$ cat src/rtl/serial_link_pkg.sv
// Shared definitions for the display serial link (transmitter and receiver).
//
// Contents:
//   S_IDLE .. S_GAP   FSM state encodings (3-bit localparams)
//   DATA_BITS         data bits per frame
//   *_LEVEL           line levels for start, stop and idle
//   DEFAULT_CLKS_PER_BIT  bit-cell length in clocks, also used by the receiver
//   parity_of()       parity rule: even parity, so the parity bit is ^data
package serial_link_pkg;

  localparam logic [2:0] S_IDLE   = 3'd0;
  localparam logic [2:0] S_START  = 3'd1;
  localparam logic [2:0] S_DATA   = 3'd2;
  localparam logic [2:0] S_PARITY = 3'd3;
  localparam logic [2:0] S_STOP   = 3'd4;
  localparam logic [2:0] S_GAP    = 3'd5;

  localparam int   DATA_BITS   = 8;
  localparam logic START_LEVEL = 1'b0;
  localparam logic STOP_LEVEL  = 1'b1;
  localparam logic IDLE_LEVEL  = 1'b1;

  localparam int DEFAULT_CLKS_PER_BIT = 8;

  // Even parity: data bits plus parity bit always hold an even number of ones.
  function automatic logic parity_of(input logic [DATA_BITS-1:0] data);
    return ^data;
  endfunction

endpackage

$ cat src/rtl/serial_tx_fifo.sv
// Small synchronous byte FIFO placed in front of the serial_tx FSM.
//
// Ports:
//   clk, rst_n   clock, asynchronous active-low reset (clears pointers/count)
//   push         write push_data; ignored while full
//   push_data    data to write
//   pop          advance the read pointer; ignored while empty
//   pop_data     head entry (valid whenever !empty)
//   full, empty  registered status flags
//   empty_nxt    value empty will take after this clock edge
//
// DEPTH must be a power of 2 and at least 2, so the pointers wrap naturally.
// A push and a pop in the same cycle are both honoured and the count holds.
module serial_tx_fifo
  import serial_link_pkg::*;
#(
  parameter int DEPTH = 4,
  parameter int WIDTH = DATA_BITS
) (
  input  logic             clk,
  input  logic             rst_n,
  input  logic             push,
  input  logic [WIDTH-1:0] push_data,
  input  logic             pop,
  output logic [WIDTH-1:0] pop_data,
  output logic             full,
  output logic             empty,
  output logic             empty_nxt
);

  localparam int AW = $clog2(DEPTH);

  logic [WIDTH-1:0] mem_q [DEPTH];
  logic [AW-1:0]    wr_ptr_q, wr_ptr_d;
  logic [AW-1:0]    rd_ptr_q, rd_ptr_d;
  logic [AW:0]      count_q, count_d;
  logic             full_q, full_d;
  logic             empty_q, empty_d;
  logic             push_ok, pop_ok;

  always_comb begin
    push_ok  = push && !full_q;
    pop_ok   = pop && !empty_q;
    wr_ptr_d = push_ok ? wr_ptr_q + 1'b1 : wr_ptr_q;
    rd_ptr_d = pop_ok ? rd_ptr_q + 1'b1 : rd_ptr_q;
    count_d  = count_q + {{AW{1'b0}}, push_ok} - {{AW{1'b0}}, pop_ok};
    full_d   = (count_d == (AW + 1)'(DEPTH));
    empty_d  = (count_d == '0);
  end

  always_ff @(posedge clk or negedge rst_n) begin
    if (!rst_n) begin
      wr_ptr_q <= '0;
      rd_ptr_q <= '0;
      count_q  <= '0;
      full_q   <= 1'b0;
      empty_q  <= 1'b1;
    end else begin
      wr_ptr_q <= wr_ptr_d;
      rd_ptr_q <= rd_ptr_d;
      count_q  <= count_d;
      full_q   <= full_d;
      empty_q  <= empty_d;
    end
  end

  // Storage carries no reset; only entries behind a valid pointer are read.
  always_ff @(posedge clk) begin
    if (push_ok) begin
      mem_q[wr_ptr_q] <= push_data;
    end
  end

  assign pop_data  = mem_q[rd_ptr_q];
  assign full      = full_q;
  assign empty     = empty_q;
  assign empty_nxt = empty_d;

endmodule

$ cat src/rtl/serial_tx.sv
// UART-style serial transmitter for the display link.
// Frame: start (low), 8 data bits LSB first, even parity, stop (high), then a
// forced high gap of GAP_CYCLES clocks so the receiver re-synchronises.
//
// Ports:
//   clk       bit-cell oversample clock
//   rst_n     asynchronous active-low reset; aborts a frame, line goes high
//   tx_data   byte to send
//   tx_valid  tx_data valid
//   tx_ready  byte accepted on a clock where tx_valid && tx_ready
//   serial    serial line, idles high
//   busy      high from the cycle after accept until the end of the gap
//   done      one-cycle pulse in the last gap cycle
//
// Handshake: a byte transfers on every rising clk edge where tx_valid and
// tx_ready are both high; the source holds tx_data/tx_valid until then.
// tx_data is not sampled at any other time.
//
// Build option SERIAL_TX_FIFO_EN: adds a FIFO_DEPTH-entry byte FIFO
// (serial_tx_fifo) in front of the FSM; tx_ready then means "FIFO not full",
// the FSM pops in S_IDLE, and busy also covers a non-empty FIFO.
// Without it a single latch register feeds the FSM and tx_ready is high
// only in S_IDLE. All outputs come straight from flops.
module serial_tx
  import serial_link_pkg::*;
#(
  parameter int CLKS_PER_BIT = DEFAULT_CLKS_PER_BIT,
  parameter int GAP_CYCLES   = 8,
  parameter int FIFO_DEPTH   = 4
) (
  input  logic       clk,
  input  logic       rst_n,
  input  logic [7:0] tx_data,
  input  logic       tx_valid,
  output logic       tx_ready,
  output logic       serial,
  output logic       busy,
  output logic       done
);

  localparam int CNT_W = $clog2(CLKS_PER_BIT);
  localparam int GAP_W = $clog2(GAP_CYCLES + 1);
  localparam logic [CNT_W-1:0] CNT_LAST = CNT_W'(CLKS_PER_BIT - 1);
  localparam logic [GAP_W-1:0] GAP_LAST = GAP_W'(GAP_CYCLES - 1);
  localparam logic [2:0]       BIT_LAST = 3'(DATA_BITS - 1);

  generate
    if (CLKS_PER_BIT < 2 || GAP_CYCLES < 1 || FIFO_DEPTH < 2 ||
        (FIFO_DEPTH & (FIFO_DEPTH - 1)) != 0) begin : g_bad_params
      $error("serial_tx: illegal parameter values");
    end
  endgenerate

  logic [2:0]       state_q, state_d;
  logic [CNT_W-1:0] cnt_q, cnt_d;
  logic [2:0]       bit_idx_q, bit_idx_d;
  logic [GAP_W-1:0] gap_q, gap_d;
  logic [7:0]       shift_q, shift_d;
  logic             parity_q, parity_d;
  logic             serial_q, serial_d;
  logic             busy_q, busy_d;
  logic             done_q, done_d;

  // Byte source for the FSM: load_valid is only ever high in S_IDLE.
  logic             load_valid;
  logic [7:0]       load_data;
  logic             queued_nxt;

`ifdef SERIAL_TX_FIFO_EN
  logic       fifo_full, fifo_empty, fifo_empty_nxt;
  logic [7:0] fifo_dout;

  serial_tx_fifo #(
    .DEPTH (FIFO_DEPTH),
    .WIDTH (DATA_BITS)
  ) u_fifo (
    .clk       (clk),
    .rst_n     (rst_n),
    .push      (tx_valid && !fifo_full),
    .push_data (tx_data),
    .pop       (load_valid),
    .pop_data  (fifo_dout),
    .full      (fifo_full),
    .empty     (fifo_empty),
    .empty_nxt (fifo_empty_nxt)
  );

  // No bypass: a byte always passes through the FIFO, so a push into an
  // empty FIFO is popped one cycle later and the frame starts after that.
  assign load_valid = (state_q == S_IDLE) && !fifo_empty;
  assign load_data  = fifo_dout;
  assign queued_nxt = !fifo_empty_nxt;
  assign tx_ready   = !fifo_full;
`else
  logic tx_ready_q, tx_ready_d;

  assign load_valid = tx_ready_q && tx_valid;
  assign load_data  = tx_data;
  assign queued_nxt = 1'b0;
  assign tx_ready_d = (state_d == S_IDLE);
  assign tx_ready   = tx_ready_q;

  always_ff @(posedge clk or negedge rst_n) begin
    if (!rst_n) begin
      tx_ready_q <= 1'b1;
    end else begin
      tx_ready_q <= tx_ready_d;
    end
  end
`endif

  always_comb begin
    state_d   = state_q;
    cnt_d     = cnt_q;
    bit_idx_d = bit_idx_q;
    gap_d     = gap_q;
    shift_d   = shift_q;
    parity_d  = parity_q;

    case (state_q)
      S_IDLE: begin
        cnt_d     = '0;
        bit_idx_d = '0;
        gap_d     = '0;
        if (load_valid) begin
          shift_d  = load_data;
          parity_d = parity_of(load_data);
          state_d  = S_START;
        end
      end
      S_START: begin
        if (cnt_q == CNT_LAST) begin
          cnt_d   = '0;
          state_d = S_DATA;
        end else begin
          cnt_d = cnt_q + 1'b1;
        end
      end
      S_DATA: begin
        if (cnt_q == CNT_LAST) begin
          cnt_d   = '0;
          shift_d = shift_q >> 1;
          if (bit_idx_q == BIT_LAST) begin
            bit_idx_d = '0;
            state_d   = S_PARITY;
          end else begin
            bit_idx_d = bit_idx_q + 1'b1;
          end
        end else begin
          cnt_d = cnt_q + 1'b1;
        end
      end
      S_PARITY: begin
        if (cnt_q == CNT_LAST) begin
          cnt_d   = '0;
          state_d = S_STOP;
        end else begin
          cnt_d = cnt_q + 1'b1;
        end
      end
      S_STOP: begin
        if (cnt_q == CNT_LAST) begin
          cnt_d   = '0;
          gap_d   = '0;
          state_d = S_GAP;
        end else begin
          cnt_d = cnt_q + 1'b1;
        end
      end
      S_GAP: begin
        if (gap_q == GAP_LAST) begin
          gap_d   = '0;
          state_d = S_IDLE;
        end else begin
          gap_d = gap_q + 1'b1;
        end
      end
      default: begin
        state_d   = S_IDLE;
        cnt_d     = '0;
        bit_idx_d = '0;
        gap_d     = '0;
      end
    endcase

    // Outputs are registered, so they are decoded from the next state; this
    // makes serial fall in the cycle right after the byte is loaded.
    case (state_d)
      S_START:  serial_d = START_LEVEL;
      S_DATA:   serial_d = shift_d[0];
      S_PARITY: serial_d = parity_d;
      S_STOP:   serial_d = STOP_LEVEL;
      default:  serial_d = IDLE_LEVEL;
    endcase

    done_d = (state_d == S_GAP) && (gap_d == GAP_LAST);
    busy_d = (state_d != S_IDLE) || queued_nxt;
  end

  always_ff @(posedge clk or negedge rst_n) begin
    if (!rst_n) begin
      state_q   <= S_IDLE;
      cnt_q     <= '0;
      bit_idx_q <= '0;
      gap_q     <= '0;
      shift_q   <= '0;
      parity_q  <= 1'b0;
      serial_q  <= IDLE_LEVEL;
      busy_q    <= 1'b0;
      done_q    <= 1'b0;
    end else begin
      state_q   <= state_d;
      cnt_q     <= cnt_d;
      bit_idx_q <= bit_idx_d;
      gap_q     <= gap_d;
      shift_q   <= shift_d;
      parity_q  <= parity_d;
      serial_q  <= serial_d;
      busy_q    <= busy_d;
      done_q    <= done_d;
    end
  end

  assign serial = serial_q;
  assign busy   = busy_q;
  assign done   = done_q;

endmodule

$ cat config.mk
export PLATFORM = ihp-sg13g2
export DESIGN_NAME = serial_tx
export DESIGN_NICKNAME = d
export VERILOG_FILES = /design/src/rtl/serial_link_pkg.sv /design/src/rtl/serial_tx_fifo.sv /design/src/rtl/serial_tx.sv
export SDC_FILE = /design/constraint.sdc
export NUM_CORES = 1
export LEC_CHECK = 0
export ABC_AREA = 0
export BUFFER_PORTS_ARGS = -buffer_cell sg13g2_buf_4
export CORE_UTILIZATION = 45
export DETAILED_ROUTE_END_ITERATION = 16
export HOLD_SLACK_MARGIN = 0.15
export PLACE_DENSITY = 0.75
export SETUP_SLACK_MARGIN = 0.4
export SLEW_MARGIN = 30
export SYNTH_ARGS = -nofsm -noshare
export SYNTH_HDL_FRONTEND = slang
export SYNTH_SLANG_ARGS = --single-unit
$ cat constraint.sdc
create_clock -name clk -period 2.71 [get_ports clk]
set_input_delay 0.4065 -clock clk [delete_from_list [all_inputs] [get_ports clk]]
set_output_delay 0.4065 -clock clk [all_outputs]
set_load 0.02 [all_outputs]
==> results by group, run 1 <==
Clock tree
  • Post-CTS setup buffers: 0
  • TritonCTS clock tree: done
  • Max clock buf depth: 2
  • Hold_buf cts: 0
  • Root Driver: buf_4
  • Clk slew on worst S/H paths: ~0.050 ns
  • Htree depth: 2
  • CTS Buf Count: 5
  • Clock Latency Late Sink: 0.19 ns
  • Post-CTS Resized: 0
  • CTS sink cnt: 26

STA
  • Max Clk Rate: slightly below 800 MHz
  • Worst hold margin: around 0.28 ns
  • Clk_skew: approximately 0.0035 ns
  • Slew @ Worst Pin: approximately 0.24 ns
  • Finish-stage setup viols: 0
  • Hold Fails Final Rpt: 0
  • Tmin final: roughly 1.3 ns
  • Final period utilization: 0.468
  • Max-slew violations: 0
  • RSZ-0062 raised after global routing: no
  • Max-fanout violation count: 0
  • Slew headroom: 0.906
  • Fin Setup TNS: 0 ns

Power and ir drop
  • Pwr dens: between 400 and 500 mW/mm²
  • Worst vdd ir: 0.00429 V
  • Leakage: 171 nW

Global route
  • Initial antenna violation count: 0
  • GR Overflow Total: 0
  • GRT Total Usage: 0.0515
  • Largest net degree at the start of global routing: 9
  • First-pass GRT wire length: 6.90 mm
  • Vias in the first global route: about 1200

Finish
  • Antenna diode count: 0
  • Multi-input logic area: around 0.0011 mm²
  • Fill count: ~310
  • Register area: around 0.0013 mm²
  • Share of cells above drive strength 1: 0.129
  • Layout area overhead: 9.71%
  • Final nets: 189

Detailed routing
  • Vias per cell: ~6.5
  • ANT nets after route: 0
  • Drt total wl: 4.24 mm
  • Avg WL per Cell: about 24 µm
  • Routed via count: roughly 1200
  • Drt pass-1 iters: 4
  • DRC errors left: 0
  • Iter 0 DRT Violations: 115

Synth
  • Biggest area consumer among synthesized cells: dfrbpq_1
  • Post-synth top cells: 26 x dfrbpq_1, 22 x o21ai_1, 13 x inv_1
  • Post-synthesis cell type count: 26
  • Register area share after synthesis: 0.502
  • Post-Syn Area: approximately 0.0025 mm²
  • Synth top area cells: dfrbpq_1 50%, o21ai_1 7.9%, a22oi_1 4.3%, xnor2_1 4.0%, a21oi_1 3.9%
  • Ys flop type: dfrbpq_1
  • Top-count cell post-synth: dfrbpq_1
  • Synth Area per Inst: ~16 µm²
  • #FFs+latches synth: 26
  • Syn Nets: ~170
  • Top cell type's share of synthesized area: 0.502
  • Cells after synthesis: 156
  • Yosys warns: 1

Setup path
  • R2R Path Start: state_q[1]
  • Worst Setup EP: serial
  • CP startpoint: state_q[1]
  • CP Data Arrival Time: approximately 1.3 ns
  • Worst EP required: about 2.8 ns
  • Worst-path cell chain: nor3_2 -> and3_1 -> buf_1 -> a22oi_1 -> o21ai_1 -> a221oi_1
  • Crit-path max cell delay: about 0.27 ns
  • CP Max Fanout: 8
  • Max stage delay cell, worst path: dfrbpq_1
  • CP Capture Type: flip-flop
  • End of the worst register-to-register path: serial
  • Critical path class: flip-flop to flip-flop
  • R2r setup slk: between 1 and 1.5 ns
  • CP startpoint kind: flip-flop
  • Reg2Reg Depth: 6

Floorplan
  • Top Ports: 15
  • Cell row count: 19
  • Overall die area: approximately 0.012 mm²
  • Tap cells: 0
  • CORE AREA: about 0.0053 mm²
  • Die height: roughly 110 µm
  • Initial Util: 0.475
  • Die Wd: 110 µm

Placed design
  • Placer Congestion: ~0.47
  • IO buf count: 14
  • Hpwl dp: between 3 and 4 mm

Worst hold path
  • Hold Crit Class: flip-flop to flip-flop

Outcome
  • Status: completed

Run
  • Maximum Capacitance Violations: 0
layer usage:
metal | global-route usage | vias up | wire length (µm)
Metal1 | - | 605 | -
Metal5 | 0 | - | 0
Metal3 | 0.0728 | 37 | 1750
Metal4 | 0.00358 | 0 | 186
Metal2 | 0.139 | 519 | 2300
final cells by class:
class / count / area share
flip-flops and latches: 26 / 0.457
multi-input cells: 108 / 0.389
repair buffers: 24 / 0.0990
clock buffers: 5 / 0.0260
inverters: 13 / 0.0254
clock inverters: 2 / 0.00391
stage by stage:
step	power, W	worst slack, ns	cells	area [µm²]	util
2_1_floorplan	0.000976	1.58	156	2540	-
3_3_place_gp	0.00105	1.50	171	2700	0.506
3_5_place_dp	0.00106	1.47	171	2700	0.506
4_1_cts	0.00122	1.45	178	2790	0.522
5_1_grt	0.00127	1.32	178	2790	0.522
6_report	0.00121	1.44	178	2790	0.522
cell families after synthesis:
family / Yosys count / synth area share
mux: 2 / 0.0143
xor+xnor: 8 / 0.0457
buf+inv: 22 / 0.0722
simple gates: 52 / 0.189
compound gates: 46 / 0.177
flops: 26 / 0.502
sequential cells by signal (all words and copies together), names as in the netlist, 3 cells and up:
| name | count |
|---|---|
| bit_idx_q | 3 |
| cnt_q | 3 |
| gap_q | 4 |
| shift_q | 8 |
| state_q | 3 |
where the power goes:
| part | total, W | switching, W | internal (W) |
|---|---|---|---|
| Sequential | 0.000751 | 0.0000577 | 0.000694 |
| Combinational | 0.000308 | 0.000176 | 0.000131 |
| Clock | 0.000153 | 0.0000822 | 0.0000705 |
worst min-delay path by stage:
stage / from / depth (start not counted) / endpoint / slack [ns]
final: gap_q[3] / 2 / gap_q[3] / 0.28
after global routing: gap_q[3] / 2 / gap_q[3] / 0.31
after CTS: gap_q[3] / 2 / gap_q[3] / 0.28
after detailed placement: gap_q[3] / 2 / gap_q[3] / 0.27
after global placement: gap_q[3] / 2 / gap_q[3] / 0.26
after floorplan: gap_q[3] / 2 / gap_q[3] / 0.25
critical path: cells and delay by family (launching register included):
kind / cells / cell delay [ns]
AO/OA/AOI/OAI: 3 / 0.26
buffers and inverters: 1 / 0.19
flip-flops: 1 / 0.27
AND/OR/NAND/NOR: 2 / 0.43
placed cells by master (no fill, tap or decap):
master / count
dfrbpq_1: 26
o21ai_1: 22
buf_4: 19
inv_1: 15
nor2_1: 11
a21oi_1: 11
nand2_1: 10
a22oi_1: 10
buf_1: 10
xnor2_1: 7
nand2b_1: 5
and3_1: 4
nand3_1: 4
nor3_1: 4
nor2b_1: 3
or2_1: 3
nor3_2: 2
a221oi_1: 2
and2_1: 2
mux2_1: 2
nand3b_1: 2
or3_2: 1
nand2b_2: 1
xor2_1: 1
a21o_1: 1
Note: power is estimated with default switching activity, not from simulation.
==> run 2: changes to the inputs <==
- PLACE_DENSITY: 0.75 -> 0.77
- clock period: 2.71 -> 1.1 ns (I/O delays scaled with it)
==> run 2 against run 1 <==
Effect of this change:
- non-clock buffer count grew 45
- die area is the same
- final area grew 22%
- utilization grew 12 points
- sequential share of layout area shrank 7.9 points
- flip-flop and latch count is the same
- clock skew grew 0.00088 ns
- hold slack lost 0.11 ns
- critical endpoint unchanged
==> results by group, run 2 (synthesis results as in run 1) <==
Setup path
  • Max stage delay cell, worst path: dfrbpq_2
  • CP startpoint kind: flip-flop
  • CP Max Fanout: 5 (-3)
  • CP Data Arrival Time: 1.12 ns (-0.21 ns)
  • Worst-path cell chain: buf_2 -> buf_8 -> and3_2 -> nand2_2 -> xor2_1 -> nor3_1 -> a221oi_1
  • Crit-path max cell delay: 0.20 ns (-0.07 ns)
  • Worst Path Buf+Inv: 2 (+1)
  • Cell family with most CP delay: simple AND/OR/NAND/NOR gates
  • Critical path class: flip-flop to flip-flop
  • Worst EP required: 1.16 ns (-1.62 ns)
  • CP Capture Type: flip-flop

Placed design
  • Inst Count DP: 183 (+7.0%)
  • Dpl ws: 0.0317 ns (-1.44 ns)
  • IO buf count: 14 (unchanged)
  • Placer Congestion: 0.468 (-0.19%)
  • DP Area: 0.00282 mm² (+4.4%)
  • Hpwl dp: 3.35 mm (+2.3%)

Clock tree
  • CTS Buf Count: 5 (unchanged)
  • Clock Latency Late Sink: 0.20 ns (about the same)
  • CTS sink cnt: 26 (unchanged)
  • Root Driver: buf_4
  • Clk slew on worst S/H paths: 0.05 ns (about the same)
  • Hold_buf cts: 0 (unchanged)
  • Max clock buf depth: 2 (unchanged)
  • TritonCTS clock tree: done
  • Htree depth: 2 (unchanged)

STA
  • Worst hold margin: 0.172 ns (-0.110 ns)
  • Finish-stage setup viols: 0 (unchanged)
  • Max-fanout violation count: 0 (unchanged)
  • Clk_skew: 0.00436 ns (+0.000881 ns)
  • Final period utilization: 0.960 (+0.493)
  • Hold Fails Final Rpt: 0 (unchanged)
  • Worst Slack Setup Final: 0.0438 ns (-1.40 ns)
  • Max-slew violations: 0 (unchanged)
  • Slew headroom: 0.910 (+0.00435)
  • Fin Setup TNS: 0 ns (unchanged)
  • Tmin final: 1.06 ns (-0.211 ns)
  • Max Clk Rate: 947 MHz (+20%)
  • RSZ-0062 raised after global routing: yes
  • Slew @ Worst Pin: 0.225 ns (-0.0109 ns)

Global route
  • GRT Total Usage: 0.0586 (+0.00716)
  • GR Overflow Total: 0 (unchanged)
  • First-pass GRT wire length: 7.98 mm (+16%)
  • Initial antenna violation count: 0 (unchanged)
  • Largest net degree at the start of global routing: 9 (unchanged)
  • Vias in the first global route: 1306 (+12%)

Finish
  • Share of cells above drive strength 1: 0.317 (+0.188)
  • Fill count: 251 (-20%)
  • Reg with most FFs: shift_q
  • Final non-filler cell area: 0.00341 mm² (+22%)
  • Largest regs: shift_q: 8 flops, gap_q: 4 flops
  • Final nets: 234 (+24%)
  • Antenna diode count: 0 (unchanged)
  • Layout area overhead: 34.4%
  • Number of flip-flops in the largest register: 8 (unchanged)
  • Commonest cells after routing, fill and taps aside: 35 x buf_1, 22 x o21ai_1, 19 x buf_4, 17 x dfrbpq_1, 14 x inv_1
  • Most common cell after layout, fill and taps aside: buf_1
  • Post-Layout Cell Count: 224 (+26%)

Detailed routing
  • Drt total wl: 5.37 mm (+27%)
  • DRC errors left: 0 (unchanged)
  • Avg WL per Cell: 24.0 µm (+0.68%)
  • ANT nets after route: 0 (unchanged)
  • Vias per cell: 6.23 (-4.5%)
  • Routed via count: 1395 (+20%)
  • Iter 0 DRT Violations: 169 (+47%)
  • Drt pass-1 iters: 4 (unchanged)

Power and ir drop
  • Leakage: 151 nW (-12%)
  • Worst vdd ir: 0.0138 V (+220%)
  • Pwr dens: 996 mW/mm² (+130%)

Floorplan
  • Top Ports: 15 (unchanged)
  • Die height: 110 µm (unchanged)
  • Initial Util: 0.475 (unchanged)
  • Die Wd: 110 µm (unchanged)
  • Cell row count: 19 (unchanged)
  • Overall die area: 0.0121 mm² (unchanged)
  • Tap cells: 0 (unchanged)
  • CORE AREA: 0.00534 mm² (unchanged)

Outcome
  • Status: completed

Run
  • Maximum Capacitance Violations: 0 (unchanged)

Worst hold path
  • Hold Crit Class: input pin to async pin
## run 2: cell count changes in the layout (fill, tap and decap cells not counted), moves of 5 or more
cell and delta:
dfrbpq_2 +9, dfrbpq_1 -9, buf_1 +25, nor2_2 +5
buf_8 +9, nor2_1 -5, buf_2 +11
## run 2: layer usage
layer / GRT usage / wire length, µm / share of wire / up-vias
Metal1: - / - / - / 693
Metal2: 0.163 / 2910 / 0.54 / 635
Metal3: 0.0805 / 2030 / 0.38 / 65
Metal4: 0.00278 / 432 / 0.080 / 2
Metal5: 0 / 5 / 0.00093 / -
## run 2: final timing paths
| check | startpoint | to | slack (ns) | depth (start not counted) |
|---|---|---|---|---|
| min in group clk | tx_data[7] | shift_q[7] | 0.19 | 3 |
| hold reg to reg | gap_q[3] | gap_q[3] | 0.28 | 2 |
| max in group asynchronous | rst_n | gap_q[2] | 0.64 | 2 |
| setup / recovery | cnt_q[1] | serial | 0.04 | 7 |
| hold / removal | rst_n | shift_q[6] | 0.17 | 1 |
| setup reg to reg | cnt_q[1] | serial | 0.04 | 7 |
## run 2: where the power goes
part,internal (W),total (W),switching [W]
Sequential,0.00172,0.00184,0.000117
Clock,0.000184,0.000395,0.000211
Combinational,0.000571,0.00116,0.000591
Total,0.00248,0.00340,0.000919
## run 2: worst register-to-register path, stage by stage (launching register included)
cell and delay [ns]:
dfrbpq_2 0.20, buf_2 0.08, buf_8 0.07, and3_2 0.18, nand2_2 0.09, xor2_1 0.12
nor3_1 0.06, a221oi_1 0.13
## run 2: what timing repair did
item                       4_1_cts  5_1_grt
pin swaps                       14       19
cloned                           0        0
gates resized for setup         33       19
setup endpoints to repair       26       27
setup buffers                   20       13
## run 2: per-stage QoR
| step | utilization | power, W |
|---|---|---|
| 2_1_floorplan | - | 0.00246 |
| 6_report | 0.639 | 0.00340 |
| 3_3_place_gp | 0.528 | 0.00262 |
| 5_1_grt | 0.639 | 0.00357 |
| 3_5_place_dp | 0.528 | 0.00267 |
| 4_1_cts | 0.594 | 0.00321 |
## run 2: cell type report
cell class                 count  area (µm²)  area share
sequential                    26        1290       0.378
inverter                      13        72.6      0.0213
clock inverter                 2        10.9     0.00319
timing repair buffer          69         807       0.237
clock buffer                   6        79.8      0.0234
multi-input combinational    108        1150       0.338
==> run 3: changes to the inputs <==
--- a/config.mk
+++ b/config.mk
@@ -9,2 +9,3 @@
 export BUFFER_PORTS_ARGS = -buffer_cell sg13g2_buf_4
+export CAP_MARGIN = 20
 export CORE_UTILIZATION = 45
--- a/constraint.sdc
+++ b/constraint.sdc
@@ -3,2 +3,2 @@
 set_output_delay 0.165 -clock clk [all_outputs]
-set_load 0.02 [all_outputs]
+set_load 0.01 [all_outputs]
==> run 3 against run 2 <==
Effect of this change:
- count of clock-buffer cells in the layout unchanged
- total power fell by 0.97%
- utilization is 0.17 points lower
- die area unchanged
- largest cell class unchanged
- largest power group unchanged
==> results by group, run 3 (synthesis results as in run 1) <==
Global route
  • Largest net degree at the start of global routing: 9 (unchanged)
  • GRT Total Usage: 0.0586 (unchanged)
  • GR Overflow Total: 0 (unchanged)
  • Vias in the first global route: 1306 (unchanged)
  • Initial antenna violation count: 0 (unchanged)
  • First-pass GRT wire length: 7.98 mm (unchanged)

Power and ir drop
  • Clk pwr share: 0.117 (about the same)
  • Worst vdd ir: 0.0138 V (-0.37%)
  • Pwr dens: 989 mW/mm² (-0.71%)
  • Switching pwr: 0.000901 W (-1.9%)
  • Comb power frac: 0.336 (-0.006)
  • Internal cell power: 0.00246 W (-0.61%)
  • Switching power share of the total: 0.268 (-0.00264)
  • Flop pwr share: 0.547 (+0.005)
  • Leakage: 151 nW (about the same)

Detailed routing
  • Iter 0 DRT Violations: 176 (+4.1%)
  • Total routed wire length on the Metal2 layer: 2.93 mm (+0.89%)
  • Avg WL per Cell: 24.0 µm (about the same)
  • Metal3 wire len: 2.02 mm (-0.25%)
  • Drt total wl: 5.38 mm (about the same)
  • DRC errors left: 0 (unchanged)
  • Routed via count: 1407 (+0.86%)
  • ANT nets after route: 0 (unchanged)
  • Drt pass-1 iters: 4 (unchanged)
  • Vias per cell: 6.28 (+0.86%)
  • DR top layer: Metal5
  • Wire length on Metal4: 411 µm (-4.9%)

Worst hold path
  • Hold Crit Class: input pin to async pin

Floorplan
  • Tap cells: 0 (unchanged)
  • Die height: 110 µm (unchanged)
  • Overall die area: 0.0121 mm² (unchanged)
  • Die Wd: 110 µm (unchanged)
  • CORE AREA: 0.00534 mm² (unchanged)
  • Cell row count: 19 (unchanged)
  • Initial Util: 0.475 (unchanged)
  • Top Ports: 15 (unchanged)

Setup path
  • Max stage delay cell, worst path: dfrbpq_2
  • CP Max Fanout: 5 (unchanged)
  • R2R Path Start: cnt_q[1]
  • Cell family with most CP delay: simple AND/OR/NAND/NOR gates
  • CP Capture Type: flip-flop
  • R2r setup slk: 0.04 ns (about the same)
  • Critical path class: flip-flop to flip-flop
  • CP Data Arrival Time: 1.12 ns (about the same)
  • Worst Path Buf+Inv: 2 (unchanged)
  • Worst EP required: 1.16 ns (about the same)
  • Crit-path max cell delay: 0.20 ns (about the same)
  • Reg2Reg Depth: 7 (unchanged)
  • Worst-path cell chain: buf_2 -> buf_8 -> and3_2 -> nand2_2 -> xor2_1 -> nor3_1 -> a221oi_1
  • CP startpoint kind: flip-flop
  • End of the worst register-to-register path: serial

Finish
  • Largest regs: shift_q: 8 flops, gap_q: 4 flops
  • Fill count: 252 (+0.40%)
  • Reg with most FFs: shift_q
  • Final non-filler cell area: 0.00340 mm² (-0.27%)
  • Number of flip-flops in the largest register: 8 (unchanged)
  • Most common cell after layout, fill and taps aside: buf_1
  • Antenna diode count: 0 (unchanged)
  • Commonest cells after routing, fill and taps aside: 35 x buf_1, 22 x o21ai_1, 20 x buf_4, 17 x dfrbpq_1, 14 x inv_1
  • Share of cells above drive strength 1: 0.317 (unchanged)
  • Layout area overhead: 34.0%
  • Final nets: 234 (unchanged)

Clock tree
  • Clk slew on worst S/H paths: 0.05 ns (about the same)
  • Root Driver: buf_4
  • TritonCTS clock tree: done
  • Hold_buf cts: 0 (unchanged)
  • CTS Buf Count: 5 (unchanged)
  • Clock Latency Late Sink: 0.20 ns (about the same)
  • Max clock buf depth: 2 (unchanged)
  • CTS sink cnt: 26 (unchanged)
  • Htree depth: 2 (unchanged)

STA
  • Worst Slack Setup Final: 0.0370 ns (-0.00675 ns)
  • Final period utilization: 0.966 (+0.00613)
  • Hold Fails Final Rpt: 0 (unchanged)
  • Finish-stage setup viols: 0 (unchanged)
  • Max-slew violations: 0 (unchanged)
  • RSZ-0062 raised after global routing: yes
  • Slew @ Worst Pin: 0.225 ns (+0.000608 ns)
  • Worst hold margin: 0.172 ns (-0.000281 ns)
  • Tmin final: 1.06 ns (+0.00675 ns)
  • Clk_skew: 0.00404 ns (-0.000320 ns)
  • Slew headroom: 0.910 (about the same)
  • Max Clk Rate: 941 MHz (-0.63%)
  • Fin Setup TNS: 0 ns (unchanged)
  • Max-fanout violation count: 0 (unchanged)

Placed design
  • DP Area: 0.00282 mm² (unchanged)
  • Hpwl dp: 3.35 mm (unchanged)
  • Placer Congestion: 0.468 (unchanged)
  • Dpl ws: 0.0317 ns (unchanged)
  • IO buf count: 14 (unchanged)

Run
  • Maximum Capacitance Violations: 0 (unchanged)

Outcome
  • Status: completed
run 3: per-stage QoR:
step | util | cells | total power (W)
after global routing | 0.637 | 224 | 0.00353
after floorplan | - | 156 | 0.00244
after CTS | 0.594 | 211 | 0.00319
final | 0.637 | 224 | 0.00337
after detailed placement | 0.528 | 183 | 0.00265
after global placement | 0.528 | 183 | 0.00260
run 3: worst max-delay path by stage:
stage / startpoint / to / slack, ns / cells after the start
CTS: cnt_q[2] / serial / 0.12 / 7
global placement: state_q[1] / gap_q[1] / 0.09 / 6
global route: cnt_q[1] / serial / -0.04 / 6
floorplan: state_q[2] / serial / -0.01 / 7
finish: cnt_q[1] / serial / 0.04 / 7
detailed placement: cnt_q[1] / serial / 0.03 / 5
run 3: layout make-up:
cell class / count / area [µm²] / share of cell area
repair buffers: 69 / 798 / 0.235
multi-input cells: 108 / 1150 / 0.338
clock buffers: 6 / 79.8 / 0.0235
inverters: 13 / 72.6 / 0.0213
flip-flops and latches: 26 / 1290 / 0.379
clock inverters: 2 / 10.9 / 0.00320
run 3: power groups by stage:
stage | Combinational [W] | Clock (W) | Sequential, W
floorplan | 0.000607 | 0 | 0.00183
global route | 0.00124 | 0.000436 | 0.00186
detailed placement | 0.000804 | 0 | 0.00184
CTS | 0.000958 | 0.000398 | 0.00183
finish | 0.00113 | 0.000395 | 0.00184
global placement | 0.000765 | 0 | 0.00183
run 3: what timing repair did:
action,in CTS,in global routing
setup endpoints to repair,26,27
gates resized for setup,33,18
pin swaps,14,19
setup buffers,20,13
run 3: metal layers:
layer	global-route usage	vias up
Metal1	-	692
Metal2	0.163	646
Metal3	0.0805	67
Metal4	0.00278	2
Metal5	0	-
